`config.mk`:
```
export PLATFORM = asap7
export DESIGN_NAME = tft_console
export DESIGN_NICKNAME = d
export VERILOG_FILES = /design/src/rtl/tft_console.sv
export SDC_FILE = /design/constraint.sdc
export NUM_CORES = 1
export LEC_CHECK = 0
export BUFFER_PORTS_ARGS = -buffer_cell BUFx4_ASAP7_75t_R
export CAP_MARGIN = 20
export CORE_UTILIZATION = 35
export CORNER = WC
export CTS_BUF_LIST = BUFx2_ASAP7_75t_R BUFx4_ASAP7_75t_R BUFx8_ASAP7_75t_R
export DETAILED_ROUTE_END_ITERATION = 16
export MAX_ROUTING_LAYER = M5
export PLACE_DENSITY = 0.55
export SKIP_CTS_REPAIR_TIMING = 1
export SLEW_MARGIN = 10
export SYNTH_ARGS = -nofsm -noshare
export SYNTH_HDL_FRONTEND = slang
export SYNTH_SLANG_ARGS = --single-unit
```
`constraint.sdc`:
```
# times in ps, capacitances in fF
create_clock -name clk -period 1000 [get_ports clk]
set_input_delay 150 -clock clk [delete_from_list [all_inputs] [get_ports clk]]
set_output_delay 150 -clock clk [all_outputs]
set_load 1 [all_outputs]
```
`src/rtl/tft_console.sv`:
```
// tft_console: byte-stream terminal writer driving a COLS x ROWS TFT text memory write port.
// Define TFT_CONSOLE_CLEAR_ON_RESET_EN to blank the whole screen after reset release.
module tft_console #(
  parameter int unsigned COLS       = 80,
  parameter int unsigned ROWS       = 32,
  parameter int unsigned ADDR_WIDTH = 12,
  parameter logic [7:0]  BLANK_CHAR = 8'h20
) (
  input  logic                  clk,
  input  logic                  reset_n,
  input  logic                  char_valid,
  input  logic [7:0]            char_data,
  output logic                  char_ready,
  output logic                  wr_en,
  output logic [ADDR_WIDTH-1:0] wr_addr,
  output logic [7:0]            wr_data,
  output logic [4:0]            cursor_row,
  output logic [6:0]            cursor_col,
  output logic                  busy
);

  localparam logic [ADDR_WIDTH-1:0] ColsA    = ADDR_WIDTH'(COLS);
  localparam logic [ADDR_WIDTH-1:0] LastCell = ADDR_WIDTH'(ROWS * COLS - 1);
  localparam logic [6:0]            LastCol  = 7'(COLS - 1);
  localparam logic [4:0]            LastRow  = 5'(ROWS - 1);

  typedef enum logic [1:0] {StIdle, StClearLine, StClearScreen} state_e;

`ifdef TFT_CONSOLE_CLEAR_ON_RESET_EN
  localparam state_e ResetState = StClearScreen;
`else
  localparam state_e ResetState = StIdle;
`endif

  state_e                  state_q, state_d;
  logic [4:0]              row_q, row_d;
  logic [6:0]              col_q, col_d;
  logic                    wr_en_q, wr_en_d;
  logic [ADDR_WIDTH-1:0]   wr_addr_q, wr_addr_d;
  logic [7:0]              wr_data_q, wr_data_d;
  logic [ADDR_WIDTH-1:0]   clr_addr_q, clr_addr_d;
  logic [ADDR_WIDTH-1:0]   clr_last_q, clr_last_d;

  logic                    accept;
  logic                    advance;
  logic [4:0]              next_row;
  logic [ADDR_WIDTH-1:0]   row_base;
  logic [ADDR_WIDTH-1:0]   next_base;

  assign char_ready = (state_q == StIdle) && reset_n;
  assign accept     = char_valid && char_ready;
  assign next_row   = (row_q == LastRow) ? 5'd0 : row_q + 5'd1;
  assign row_base   = ADDR_WIDTH'(row_q) * ColsA;
  assign next_base  = ADDR_WIDTH'(next_row) * ColsA;

  always_comb begin
    state_d    = state_q;
    row_d      = row_q;
    col_d      = col_q;
    wr_en_d    = 1'b0;
    wr_addr_d  = wr_addr_q;
    wr_data_d  = wr_data_q;
    clr_addr_d = clr_addr_q;
    clr_last_d = clr_last_q;
    advance    = 1'b0;

    unique case (state_q)
      StIdle: begin
        if (accept) begin
          if (char_data >= 8'h20 && char_data <= 8'h7e) begin
            wr_en_d   = 1'b1;
            wr_addr_d = row_base + ADDR_WIDTH'(col_q);
            wr_data_d = char_data;
            if (col_q == LastCol) begin
              col_d   = 7'd0;
              advance = 1'b1;
            end else begin
              col_d = col_q + 7'd1;
            end
          end else begin
            case (char_data)
              8'h0d: col_d = 7'd0;
              8'h08: begin
                if (col_q != 7'd0) begin
                  col_d     = col_q - 7'd1;
                  wr_en_d   = 1'b1;
                  wr_addr_d = row_base + ADDR_WIDTH'(col_q - 7'd1);
                  wr_data_d = BLANK_CHAR;
                end
              end
              8'h0a: begin
                col_d   = 7'd0;
                advance = 1'b1;
              end
              8'h0c: begin
                row_d      = 5'd0;
                col_d      = 7'd0;
                state_d    = StClearScreen;
                clr_addr_d = '0;
                clr_last_d = LastCell;
              end
              default: ;
            endcase
          end
          // No scrolling: the row wraps to the top and the new line is blanked.
          if (advance) begin
            row_d      = next_row;
            state_d    = StClearLine;
            clr_addr_d = next_base;
            clr_last_d = next_base + ColsA - ADDR_WIDTH'(1);
          end
        end
      end
      StClearLine, StClearScreen: begin
        wr_en_d    = 1'b1;
        wr_addr_d  = clr_addr_q;
        wr_data_d  = BLANK_CHAR;
        clr_addr_d = clr_addr_q + ADDR_WIDTH'(1);
        if (clr_addr_q == clr_last_q) state_d = StIdle;
      end
      default: state_d = StIdle;
    endcase
  end

  always_ff @(posedge clk or negedge reset_n) begin
    if (!reset_n) begin
      state_q    <= ResetState;
      row_q      <= 5'd0;
      col_q      <= 7'd0;
      wr_en_q    <= 1'b0;
      wr_addr_q  <= '0;
      wr_data_q  <= 8'd0;
      clr_addr_q <= '0;
      clr_last_q <= LastCell;
    end else begin
      state_q    <= state_d;
      row_q      <= row_d;
      col_q      <= col_d;
      wr_en_q    <= wr_en_d;
      wr_addr_q  <= wr_addr_d;
      wr_data_q  <= wr_data_d;
      clr_addr_q <= clr_addr_d;
      clr_last_q <= clr_last_d;
    end
  end

  assign wr_en      = wr_en_q;
  assign wr_addr    = wr_addr_q;
  assign wr_data    = wr_data_q;
  assign cursor_row = row_q;
  assign cursor_col = col_q;
  assign busy       = (state_q != StIdle);

endmodule

```
==> impl_metrics.csv, run 1 <==
group,metric,value,unit
status,status,"finished, final reports clean",
detailed_routing,postRouteAntennaNets,0,
detailed_routing,routed_via_density,7.06,
cells_and_area,layout.nets,556,
global_route,grt-ovfl-total,0,
critical_path,r2r_start,"cursor_col[0]",
critical_path,timing.reg2reg.setup_slack,245,ps
sta,final_hold_viol_count,0,
global_route,grt_max_degree,41,
sta,max_freq,1.32,GHz
floorplan,coreArea,170,sq um
cells_and_area,insertedDiodeCount,0,
critical_path,crit_type,"reg -> reg",
logic_synthesis,yosys.area_share.simple,20.2,%
critical_path,setup.worst_path.start,"cursor_col[0]",
placed_design,port_buffers,44,
floorplan,die_area,231,sq um
logic_synthesis,synth_compound_area_share,23.3,%
critical_path,r2r_cells,12,
detailed_routing,vias,4513,
clock_tree,cts_buffers,5,
global_route,grt_usage,9.45,%
logic_synthesis,synth_comb_area_leader,"compound AO/OA/AOI/OAI gates",
logic_synthesis,syn_area_per_cell,0.129,sq um
clock_tree,clockBufferDepth,2,
sta,worst_slew_pin_slew,203,ps
critical_path,worst_r2r_endpoint,"wr_addr[10]",
floorplan,die_w,15.2,um
detailed_routing,dr.pass1.iters,3,
logic_synthesis,ys_seq_elements,54,
critical_path,crit_arrival,818,ps
critical_path,required,1063,ps
placed_design,pre_cts_ws,163,ps
floorplan,initial_core_util,35.8,%
sta,clock_skew,8.17,ps
detailed_routing,drt_iter0_markers,111,
sta,setup_ws,245,ps
floorplan,die_h,15.2,um
clock_tree,clock_sinks,54,
sta,final.min_clock_period,755,ps
critical_path,cp_num_cells,12,
logic_synthesis,ys_types,40,
critical_path,cp-start-kind,"register",
detailed_routing,wl_per_cell,2.11,um
placed_design,hpwlAfterDp,991,um
detailed_routing,wl,1.35,mm
logic_synthesis,yosys.area_share.xor_xnor,11.1,%
floorplan,ioPinCount,46,
critical_path,worstPathBufferInverterCount,1,
sta,slew-limit-headroom,36.6,%
sta,setup_tns,0,ps
pwr,vdd_drop_max,883,uV
detailed_routing,drcViolationCount,0,
critical_path,cpMaxStageDelayCell,"DFFASRHQNx1",
critical_path,critPathMaxFanout,11,
clock_tree,h-tree-depth,2,
sta,grt_setup_unrepaired,"no",
pwr,pwr_density_cell,3430,nW/um^2
critical_path,slowest_delay,145,ps
cells_and_area,drive_gt1_share,31.1,%
detailed_routing,dr_wl_m3,640,um
placed_design,place_congestion,0.608,
cells_and_area,syn_to_final_growth,13.3,%
critical_path,crit_family,"compound AO/OA/AOI/OAI gates",
clock_tree,cts_root_buffer,"BUFx4",
global_route,first_global_vias,4102,
pwr,p_leak,767,nW
placed_design,placed_cell_area,67.9,sq um
floorplan,placement_rows,48,
clock_tree,clk_pin_slew_worst_paths,54,ps
cells_and_area,fin_area,68.9,sq um
logic_synthesis,yosys_warnings,1,
sta,final_min_period_over_clock_period,75.5,%
clock_tree,clk_latency,91,ps
clock_tree,cts_tree,"done",
logic_synthesis,ys_seq_area_share,33.6,%
global_route,grt_pass1_wl,2.13,mm
critical_path,crit_path_frequent_cell,"AO21x1",
logic_synthesis,synth_area,60.8,sq um
logic_synthesis,synth_cells,470,
job,max-cap-violations,0,
critical_path,end_kind,"register",
sta,drv_slew,0,
min_path,hold_class,"in -> async",
detailed_routing,wl_m4,84,um
detailed_routing,drt-m2-wl,587,um
sta,finalSetupViolations,0,
critical_path,worstPathCellList,"AND5x1 > XNOR2x2 > AND2x2 > AO21x1 > FAx1 > INVx1 > OA22x2 > AO21x1 > OA22x2 > OA211x2 > XNOR2x2 > AO21x1",
logic_synthesis,synthAdderAreaFrac,1.87,%
cell usage in the layout (no fill, tap or decap), drive strengths merged, types with 2 or more instances in the layout:
master	netlist	routed
AND3	19	19
OA22	4	4
OR2	12	12
FA	3	3
XNOR2	27	27
TIEHI	1	54
OA211	8	8
AO22	12	12
OR3	23	23
AO21	42	42
AO32	17	17
OAI21	6	6
BUF	38	55
NOR2	19	19
AO221	6	6
OA21	18	18
OAI22	3	3
INV	67	69
NAND2	23	23
XOR2	15	15
MAJ	4	4
AOI21	6	6
AOI22	3	3
AND2	18	18
OR4	12	12
AND4	2	2
DFFASRHQN	54	54
AND5	3	3
stage by stage:
stage / cells / hold slack [ps] / power, W / util [%]
6_report: 639 / 59.7 / 0.000237 / 40.5
4_1_cts: 639 / 58.3 / 0.000238 / 40.5
2_1_floorplan: 523 / 93.6 / 0.000187 / -
5_1_grt: 639 / 54.5 / 0.000247 / 40.5
3_3_place_gp: 631 / 98.1 / 0.000211 / 39.9
3_5_place_dp: 631 / 100 / 0.000211 / 39.9
registers in the layout (all words and copies together) (netlist names):
signal,count
clr_addr_q,12
clr_last_q,8
cursor_col,7
cursor_row,5
state_q,2
wr_addr,12
wr_data,7
wr_en,1
area by class of cell:
cell class / count / area, sq um
Clock buffer: 5 / 0.510
Clock inverter: 3 / 0.496
Fill cell: 874 / 101
Inverter: 67 / 2.96
Multi-Input combinational cell: 309 / 34.3
Sequential cell: 54 / 20.5
Tap cell: 96 / 2.80
Tie cell: 55 / 2.41
Timing Repair Buffer: 50 / 4.94
worst register-to-register path: cells and delay by family, from the launching register on:
| family | cells | stage delay (ps) |
|---|---|---|
| AOI/OAI and AO/OA | 6 | 250 |
| DFF | 1 | 145 |
| and+or+nand+nor | 2 | 124 |
| xor gates and xnor gates | 2 | 108 |
| adders and majority gates | 1 | 68 |
| buffers and inverters | 1 | 32 |
where the power goes:
group | internal (W) | switching, W | leakage [nW]
clock network | 0.00000870 | 0.0000185 | 13.0
registers | 0.0000601 | 0.0000151 | 117
logic | 0.0000727 | 0.0000609 | 637
cells in the mapped netlist:
| cell | n | area share, % |
|---|---|---|
| XOR2x2 | 15 | 4.0 |
| AOI221x1 | 1 | 0.34 |
| FAx1 | 3 | 1.0 |
| TIELOx1 | 1 | 0.072 |
| AND5x1 | 2 | 0.38 |
| AO221x1 | 6 | 1.4 |
| INVx1 | 65 | 4.7 |
| NOR3x1 | 1 | 0.26 |
| OAI22x1 | 3 | 0.72 |
| AO21x1 | 42 | 6.0 |
| OA22x2 | 4 | 0.96 |
| OA21x2 | 18 | 3.0 |
| OR3x1 | 23 | 3.3 |
| AO22x1 | 12 | 2.6 |
| BUFx4f | 1 | 0.19 |
| OA31x2 | 1 | 0.36 |
| DFFASRHQNx1 | 54 | 34 |
| TIEHIx1 | 1 | 0.072 |
| BUFx6f | 2 | 0.48 |
| NOR2x1 | 19 | 2.7 |
| AOI22x1 | 3 | 0.72 |
| BUFx3 | 3 | 0.43 |
| XNOR2x2 | 27 | 7.1 |
| AND4x1 | 2 | 0.34 |
| NAND2x2 | 1 | 0.24 |
| AOI21x1 | 6 | 1.2 |
| INVx2 | 2 | 0.19 |
| AND3x1 | 19 | 2.7 |
| OA211x2 | 8 | 1.5 |
| NAND2x1 | 22 | 3.2 |
| OR2x4 | 1 | 0.19 |
| OR5x1 | 1 | 0.19 |
| AND2x2 | 18 | 2.6 |
| OR4x1 | 12 | 2.0 |
| OR2x2 | 11 | 1.6 |
| BUFx2 | 32 | 3.8 |
| MAJx2 | 4 | 0.86 |
| AND5x2 | 1 | 0.48 |
| AO32x1 | 17 | 3.3 |
| OAI21x1 | 6 | 1.2 |
layer usage:
metal	global-route usage [%]	share of wire (%)	up-vias
M7	-	0	-
M6	-	0	0
M5	2.14	2.6	0
M4	1.52	6.2	32
M3	14.0	47	199
M2	17.8	44	2604
M1	-	-	1678
worst max path at each step:
stage / endpoint
2_1_floorplan: wr_addr[10]
3_3_place_gp: wr_addr[10]
3_5_place_dp: wr_addr[10]
4_1_cts: wr_addr[10]
5_1_grt: wr_addr[10]
6_report: wr_addr[10]
kinds of logic (layout without fill, tap and decap cells):
| family | count (synthesis) | count (layout) |
|---|---|---|
| xor+xnor | 42 | 42 |
| flops | 54 | 54 |
| simple gates | 133 | 133 |
| compound gates | 127 | 127 |
| other cells | 2 | 55 |
| buf+inv | 105 | 125 |
| fa+ha+maj | 7 | 7 |
Power figures use the tool's default switching activity.
==> inputs of run 2 (changes only) <==
ABC_AREA = 1   (was unset)
PLACE_DENSITY = 0.57   (was 0.55)
clock period = 640 ps   (was 1000 ps; I/O delays follow)
==> impl_metrics.csv, run 2 <==
group,metric,value,unit
clock_tree,clk_latency,90,ps
detailed_routing,dr.pass1.iters,4,
pwr,pwr_density_cell,6720,nW/um^2
detailed_routing,drcViolationCount,0,
floorplan,placement_rows,49,
placed_design,port_buffers,44,
logic_synthesis,yosysTopAreaCell,"DFFASRHQNx1",
detailed_routing,wl_per_cell,1.90,um
sta,final_hold_viol_count,0,
sta,setup_ws,27.4,ps
critical_path,crit_type,"reg -> reg",
sta,setup_tns,0,ps
sta,max_freq,1.63,GHz
placed_design,hpwlAfterDp,1.06,mm
global_route,grt_max_degree,41,
detailed_routing,wl,1.32,mm
sta,fin_hold_ws,7.21,ps
pwr,vdd_drop_max,1890,uV
critical_path,required,705,ps
cells_and_area,insertedDiodeCount,0,
floorplan,die_area,236,sq um
detailed_routing,routed_via_density,6.39,
clock_tree,cts_buffers,5,
clock_tree,clk_pin_slew_worst_paths,50,ps
logic_synthesis,yosys-top-cells-area,"DFFASRHQNx1 (33%), INVx1 (6.2%), XOR2x2 (6.2%), NAND2x1 (5.7%), AO21x1 (5.2%)",
sta,grt_setup_unrepaired,"no",
job,max-cap-violations,0,
floorplan,die_h,15.4,um
logic_synthesis,synth_commonest_cells,"INVx1 (88), DFFASRHQNx1 (54), NAND2x1 (41)",
placed_design,pre_cts_ws,25.0,ps
sta,worst_slew_pin_slew,198,ps
sta,clock_skew,7.17,ps
logic_synthesis,synth_cells,490,
critical_path,slowest_delay,131,ps
cells_and_area,final_util,41.5,%
critical_path,worstPathCellList,"NOR2x1 > NAND2x1 > OR2x2 > OR4x1 > AND2x2 > NOR2x2 > NAND2x2 > NAND2x1 > OAI21x1 > BUFx3 > AND2x2 > AOI21x1",
status,status,"finished, final reports clean",
cells_and_area,multiInputGateArea,35.8,sq um
floorplan,die_w,15.4,um
global_route,grt_usage,9.04,%
min_path,hold_class,"in -> async",
logic_synthesis,ys_seq_area_share,32.8,%
critical_path,critPathMaxFanout,20,
sta,finalSetupViolations,0,
critical_path,worstPathBufferInverterCount,1,
critical_path,cp-start-kind,"register",
sta,drv_slew,0,
sta,final_min_period_over_clock_period,95.7,%
critical_path,cpMaxStageDelayCell,"DFFASRHQNx1",
placed_design,place_congestion,0.607,
logic_synthesis,syn_area_per_cell,0.127,sq um
cells_and_area,syn_to_final_growth,16.9,%
cells_and_area,register_area,20.5,sq um
detailed_routing,vias,4451,
clock_tree,clockBufferDepth,2,
global_route,grt-ovfl-total,0,
cells_and_area,mostFrequentLayoutCell,"INVx1",
logic_synthesis,netlist.area_leader.share,32.8,%
critical_path,crit_arrival,677,ps
critical_path,crit_family,"simple AND/OR/NAND/NOR gates",
sta,final.min_clock_period,613,ps
clock_tree,h-tree-depth,2,
logic_synthesis,ys_types,45,
cells_and_area,fill_cells,934,
logic_synthesis,yosys_warnings,1,
floorplan,ioPinCount,46,
logic_synthesis,synth_ff_type,"DFFASRHQNx1",
placed_design,dp_cells,681,
clock_tree,clock_sinks,54,
floorplan,initial_core_util,35.5,%
logic_synthesis,ys_seq_elements,54,
cells_and_area,layout_common_cells,"INVx1 (87), DFFASRHQNx1 (54), TIEHIx1 (54), BUFx4 (49), NAND2x1 (41)",
logic_synthesis,async_flop_share,100,%
pwr,p_leak,790,nW
global_route,first_global_vias,3963,
logic_synthesis,synth_most_common_cell,"INVx1",
detailed_routing,postRouteAntennaNets,0,
global_route,grt_pass1_wl,2.05,mm
cells_and_area,drive_gt1_share,27.4,%
sta,slew-limit-headroom,38.1,%
floorplan,coreArea,176,sq um
cells_and_area,fin_cells,697,
clock_tree,cts_root_buffer,"BUFx4",
detailed_routing,drt_iter0_markers,108,
logic_synthesis,synth_area,62.4,sq um
clock_tree,cts_tree,"done",
critical_path,end_kind,"register",
cells_and_area,layout.nets,612,
run 2: cell count changes after synthesis, moves of 12 or more:
cell     change
INVx1       +23
BUFx2       -20
OAI21x1     +20
NAND2x1     +19
OR3x1       -19
NOR2x1      +18
XNOR2x2     -14
AND3x1      +12
run 2: kinds of logic (layout without fill, tap and decap cells):
family                   count (synthesis)  after routing  share of synthesized area [%]
adder cells (fa/ha/maj)                  4              4                           1.19
flip-flops                              54             54                           32.8
AO/OA/AOI/OAI                          121            121                           21.6
XOR/XNOR                                39             39                           10.1
buffers and inverters                  112            168                           9.79
other                                    2             55                          0.140
AND/OR/NAND/NOR                        158            158                           24.4
run 2: layout make-up:
| type | count | share of cell area, % |
|---|---|---|
| Tap cell | 98 | 3.92 |
| Timing Repair Buffer | 65 | 8.53 |
| Tie cell | 55 | 3.30 |
| Sequential cell | 54 | 28.1 |
| Inverter | 95 | 6.16 |
| Clock inverter | 3 | 0.340 |
| Multi-Input combinational cell | 322 | 49.0 |
| Clock buffer | 5 | 0.699 |
run 2: power breakdown:
part | leakage [nW] | internal [W] | switching [W]
sequential | 118 | 0.000106 | 0.0000249
combinational | 660 | 0.000155 | 0.000163
clock | 12.1 | 0.0000130 | 0.0000277
total | 790 | 0.000273 | 0.000216
run 2: layer usage:
metal | share of wire (%) | routed length, um | global-route usage [%]
M5 | 3.1 | 41 | 1.72
M2 | 44 | 579 | 17.6
M6 | 0 | 0 | -
M7 | 0 | 0 | -
M4 | 6.1 | 80 | 1.72
M3 | 47 | 619 | 13.0
run 2: stage by stage:
step                      area [sq um]  total power [W]
final                             73.0         0.000490
after global routing              73.0         0.000513
after CTS                         72.3         0.000484
after detailed placement          71.5         0.000444
after global placement            71.5         0.000443
after floorplan                   64.7         0.000388
run 2: worst register-to-register path: cells and delay by family, from the launching register on:
| kind | cells | stage delay, ps |
|---|---|---|
| DFF | 1 | 131 |
| buffers and inverters | 1 | 54 |
| and+or+nand+nor | 9 | 365 |
| AOI/OAI and AO/OA | 2 | 37 |
run 2: final timing paths:
kind	start	to	slack, ps	cells after the start
worst min register to register	wr_data[5]	wr_data[5]	83	1
worst max-delay path	cursor_col[0]	clr_addr_q[10]	27	12
max in group asynchronous	reset_n	clr_last_q[5]	434	2
worst max register to register	cursor_col[0]	clr_addr_q[10]	27	12
worst min-delay path	reset_n	cursor_col[4]	7	1
min in group clk	char_data[5]	wr_data[5]	46	3
==> inputs of run 3 (changes only) <==
CORE_MARGIN = 1.5   (was unset)
REMOVE_ABC_BUFFERS = 1   (was unset)
==> impl_metrics.csv, run 3 (synthesis gave the netlist of run 2 again) <==
group,metric,value,unit
cells_and_area,layout_common_cells,"INVx1 (88), DFFASRHQNx1 (54), TIEHIx1 (54), BUFx4 (49), NAND2x1 (41)",
critical_path,slowest_delay,132,ps
clock_tree,clk_pin_slew_worst_paths,52,ps
pwr,vdd_drop_max,1510,uV
pwr,pwr_density_cell,6650,nW/um^2
sta,final.min_clock_period,616,ps
placed_design,placed_cell_area,71.7,sq um
cells_and_area,mostFrequentLayoutCell,"INVx1",
cells_and_area,insertedDiodeCount,0,
critical_path,worstPathBufferInverterCount,1,
sta,slew-limit-headroom,43.9,%
critical_path,worst_r2r_endpoint,"clr_addr_q[11]",
cells_and_area,layout.nets,613,
min_path,hold_class,"in -> reg",
global_route,grt-ovfl-total,0,
detailed_routing,vias,4422,
critical_path,crit_family,"simple AND/OR/NAND/NOR gates",
floorplan,die_area,267,sq um
cells_and_area,register_area,20.5,sq um
critical_path,cpMaxStageDelayCell,"DFFASRHQNx1",
detailed_routing,drt_iter0_markers,75,
detailed_routing,dr_wl_m3,651,um
clock_tree,h-tree-depth,2,
floorplan,initial_core_util,35.4,%
critical_path,cp_num_cells,12,
critical_path,worstPathCellList,"NOR2x1 > NAND2x1 > OR2x2 > OR4x1 > AND2x2 > NOR2x2 > NAND2x2 > NAND2x1 > OAI21x1 > BUFx3 > AND2x2 > AOI21x1",
detailed_routing,drcViolationCount,0,
clock_tree,cts_tree,"done",
sta,final_hold_viol_count,0,
floorplan,placement_rows,49,
critical_path,r2r_start,"cursor_col[0]",
clock_tree,clock_sinks,54,
sta,fin_hold_ws,40.0,ps
cells_and_area,fin_area,73.0,sq um
clock_tree,cts_buffers,5,
detailed_routing,wl,1.33,mm
floorplan,die_h,16.4,um
clock_tree,clk_latency,92,ps
cells_and_area,fill_cells,948,
clock_tree,clockBufferDepth,2,
critical_path,crit_arrival,680,ps
critical_path,end_kind,"register",
global_route,grt-busiest-layer,"M2",
global_route,grtUsagem2,14.7,%
critical_path,r2r_cells,12,
cells_and_area,syn_to_final_growth,17.0,%
sta,grt_setup_unrepaired,"no",
pwr,p_total,0.000485,W
critical_path,critPathCapture,"clr_addr_q[11]",
floorplan,ioPinCount,46,
global_route,grt_usage,7.96,%
sta,drv_slew,0,
global_route,first_global_vias,4022,
sta,clock_skew,7.48,ps
detailed_routing,wl_m4,71,um
critical_path,crit_type,"reg -> reg",
sta,finalSetupViolations,0,
status,status,"finished, final reports clean",
global_route,grt_max_degree,56,
job,max-cap-violations,0,
detailed_routing,wl_per_cell,1.90,um
sta,worst_slew_pin_slew,180,ps
global_route,use_m4,1.40,%
floorplan,die_w,16.4,um
detailed_routing,postRouteAntennaNets,0,
placed_design,port_buffers,44,
detailed_routing,dr.pass1.iters,4,
critical_path,timing.reg2reg.setup_slack,24,ps
sta,final_min_period_over_clock_period,96.3,%
critical_path,critPathMaxFanout,20,
cells_and_area,multiInputGateArea,35.8,sq um
placed_design,place_congestion,0.565,
clock_tree,cts_root_buffer,"BUFx4",
global_route,grt_pass1_wl,2.09,mm
detailed_routing,drt-m2-wl,565,um
critical_path,setup.worst_path.start,"cursor_col[0]",
floorplan,coreArea,176,sq um
min_path,worstHoldPathCells,3,
critical_path,cp-start-kind,"register",
sta,max_freq,1.62,GHz
detailed_routing,routed_via_density,6.34,
global_route,grtUsagem3,12.3,%
cells_and_area,drive_gt1_share,27.3,%
pwr,p_leak,794,nW
placed_design,hpwlAfterDp,1.06,mm
critical_path,required,704,ps
-- run 3: final cells by class --
cell class / count / area share [%]
sequential: 54 / 28.0
multi-input combinational: 322 / 49.0
inverter: 95 / 6.15
timing repair buffer: 66 / 8.53
tap: 98 / 3.91
tie: 55 / 3.29
clock buffer: 5 / 0.699
clock inverter: 3 / 0.419
-- run 3: report_power, final --
group          internal (W)  switching (W)   total, W
logic              0.000151       0.000160   0.000312
registers          0.000106      0.0000249   0.000131
clock network     0.0000137      0.0000285  0.0000422
-- run 3: tightest hold or removal path, stage by stage --
cell     delay, ps
BUFx4           36
INVx1           15
AOI22x1         15
-- run 3: per-stage QoR --
stage	std cells	util, %	TNS (ps)	setup WS, ps
global placement	684	40.6	0	19.2
global route	698	41.4	0	0.682
CTS	692	41.1	0	6.69
detailed placement	684	40.6	0	6.99
floorplan	526	-	-464	-39.3
finish	698	41.4	0	23.9
-- run 3: how the worst min path moves through the flow --
| stage | startpoint | to | slack (ps) |
|---|---|---|---|
| floorplan | reset_n | clr_last_q[11] | 53 |
| global placement | wr_addr[0] | wr_addr[0] | 84 |
| detailed placement | wr_addr[0] | wr_addr[0] | 85 |
| CTS | char_data[5] | wr_data[5] | 40 |
| global route | char_data[5] | wr_data[5] | 37 |
| finish | char_data[5] | wr_data[5] | 40 |
-- run 3: routing by layer --
layer / share of wire [%] / vias up
M1: - / 1730
M2: 43 / 2484
M3: 49 / 171
M4: 5.3 / 37
M5: 3.1 / 0
M6: 0 / 0
M7: 0 / -
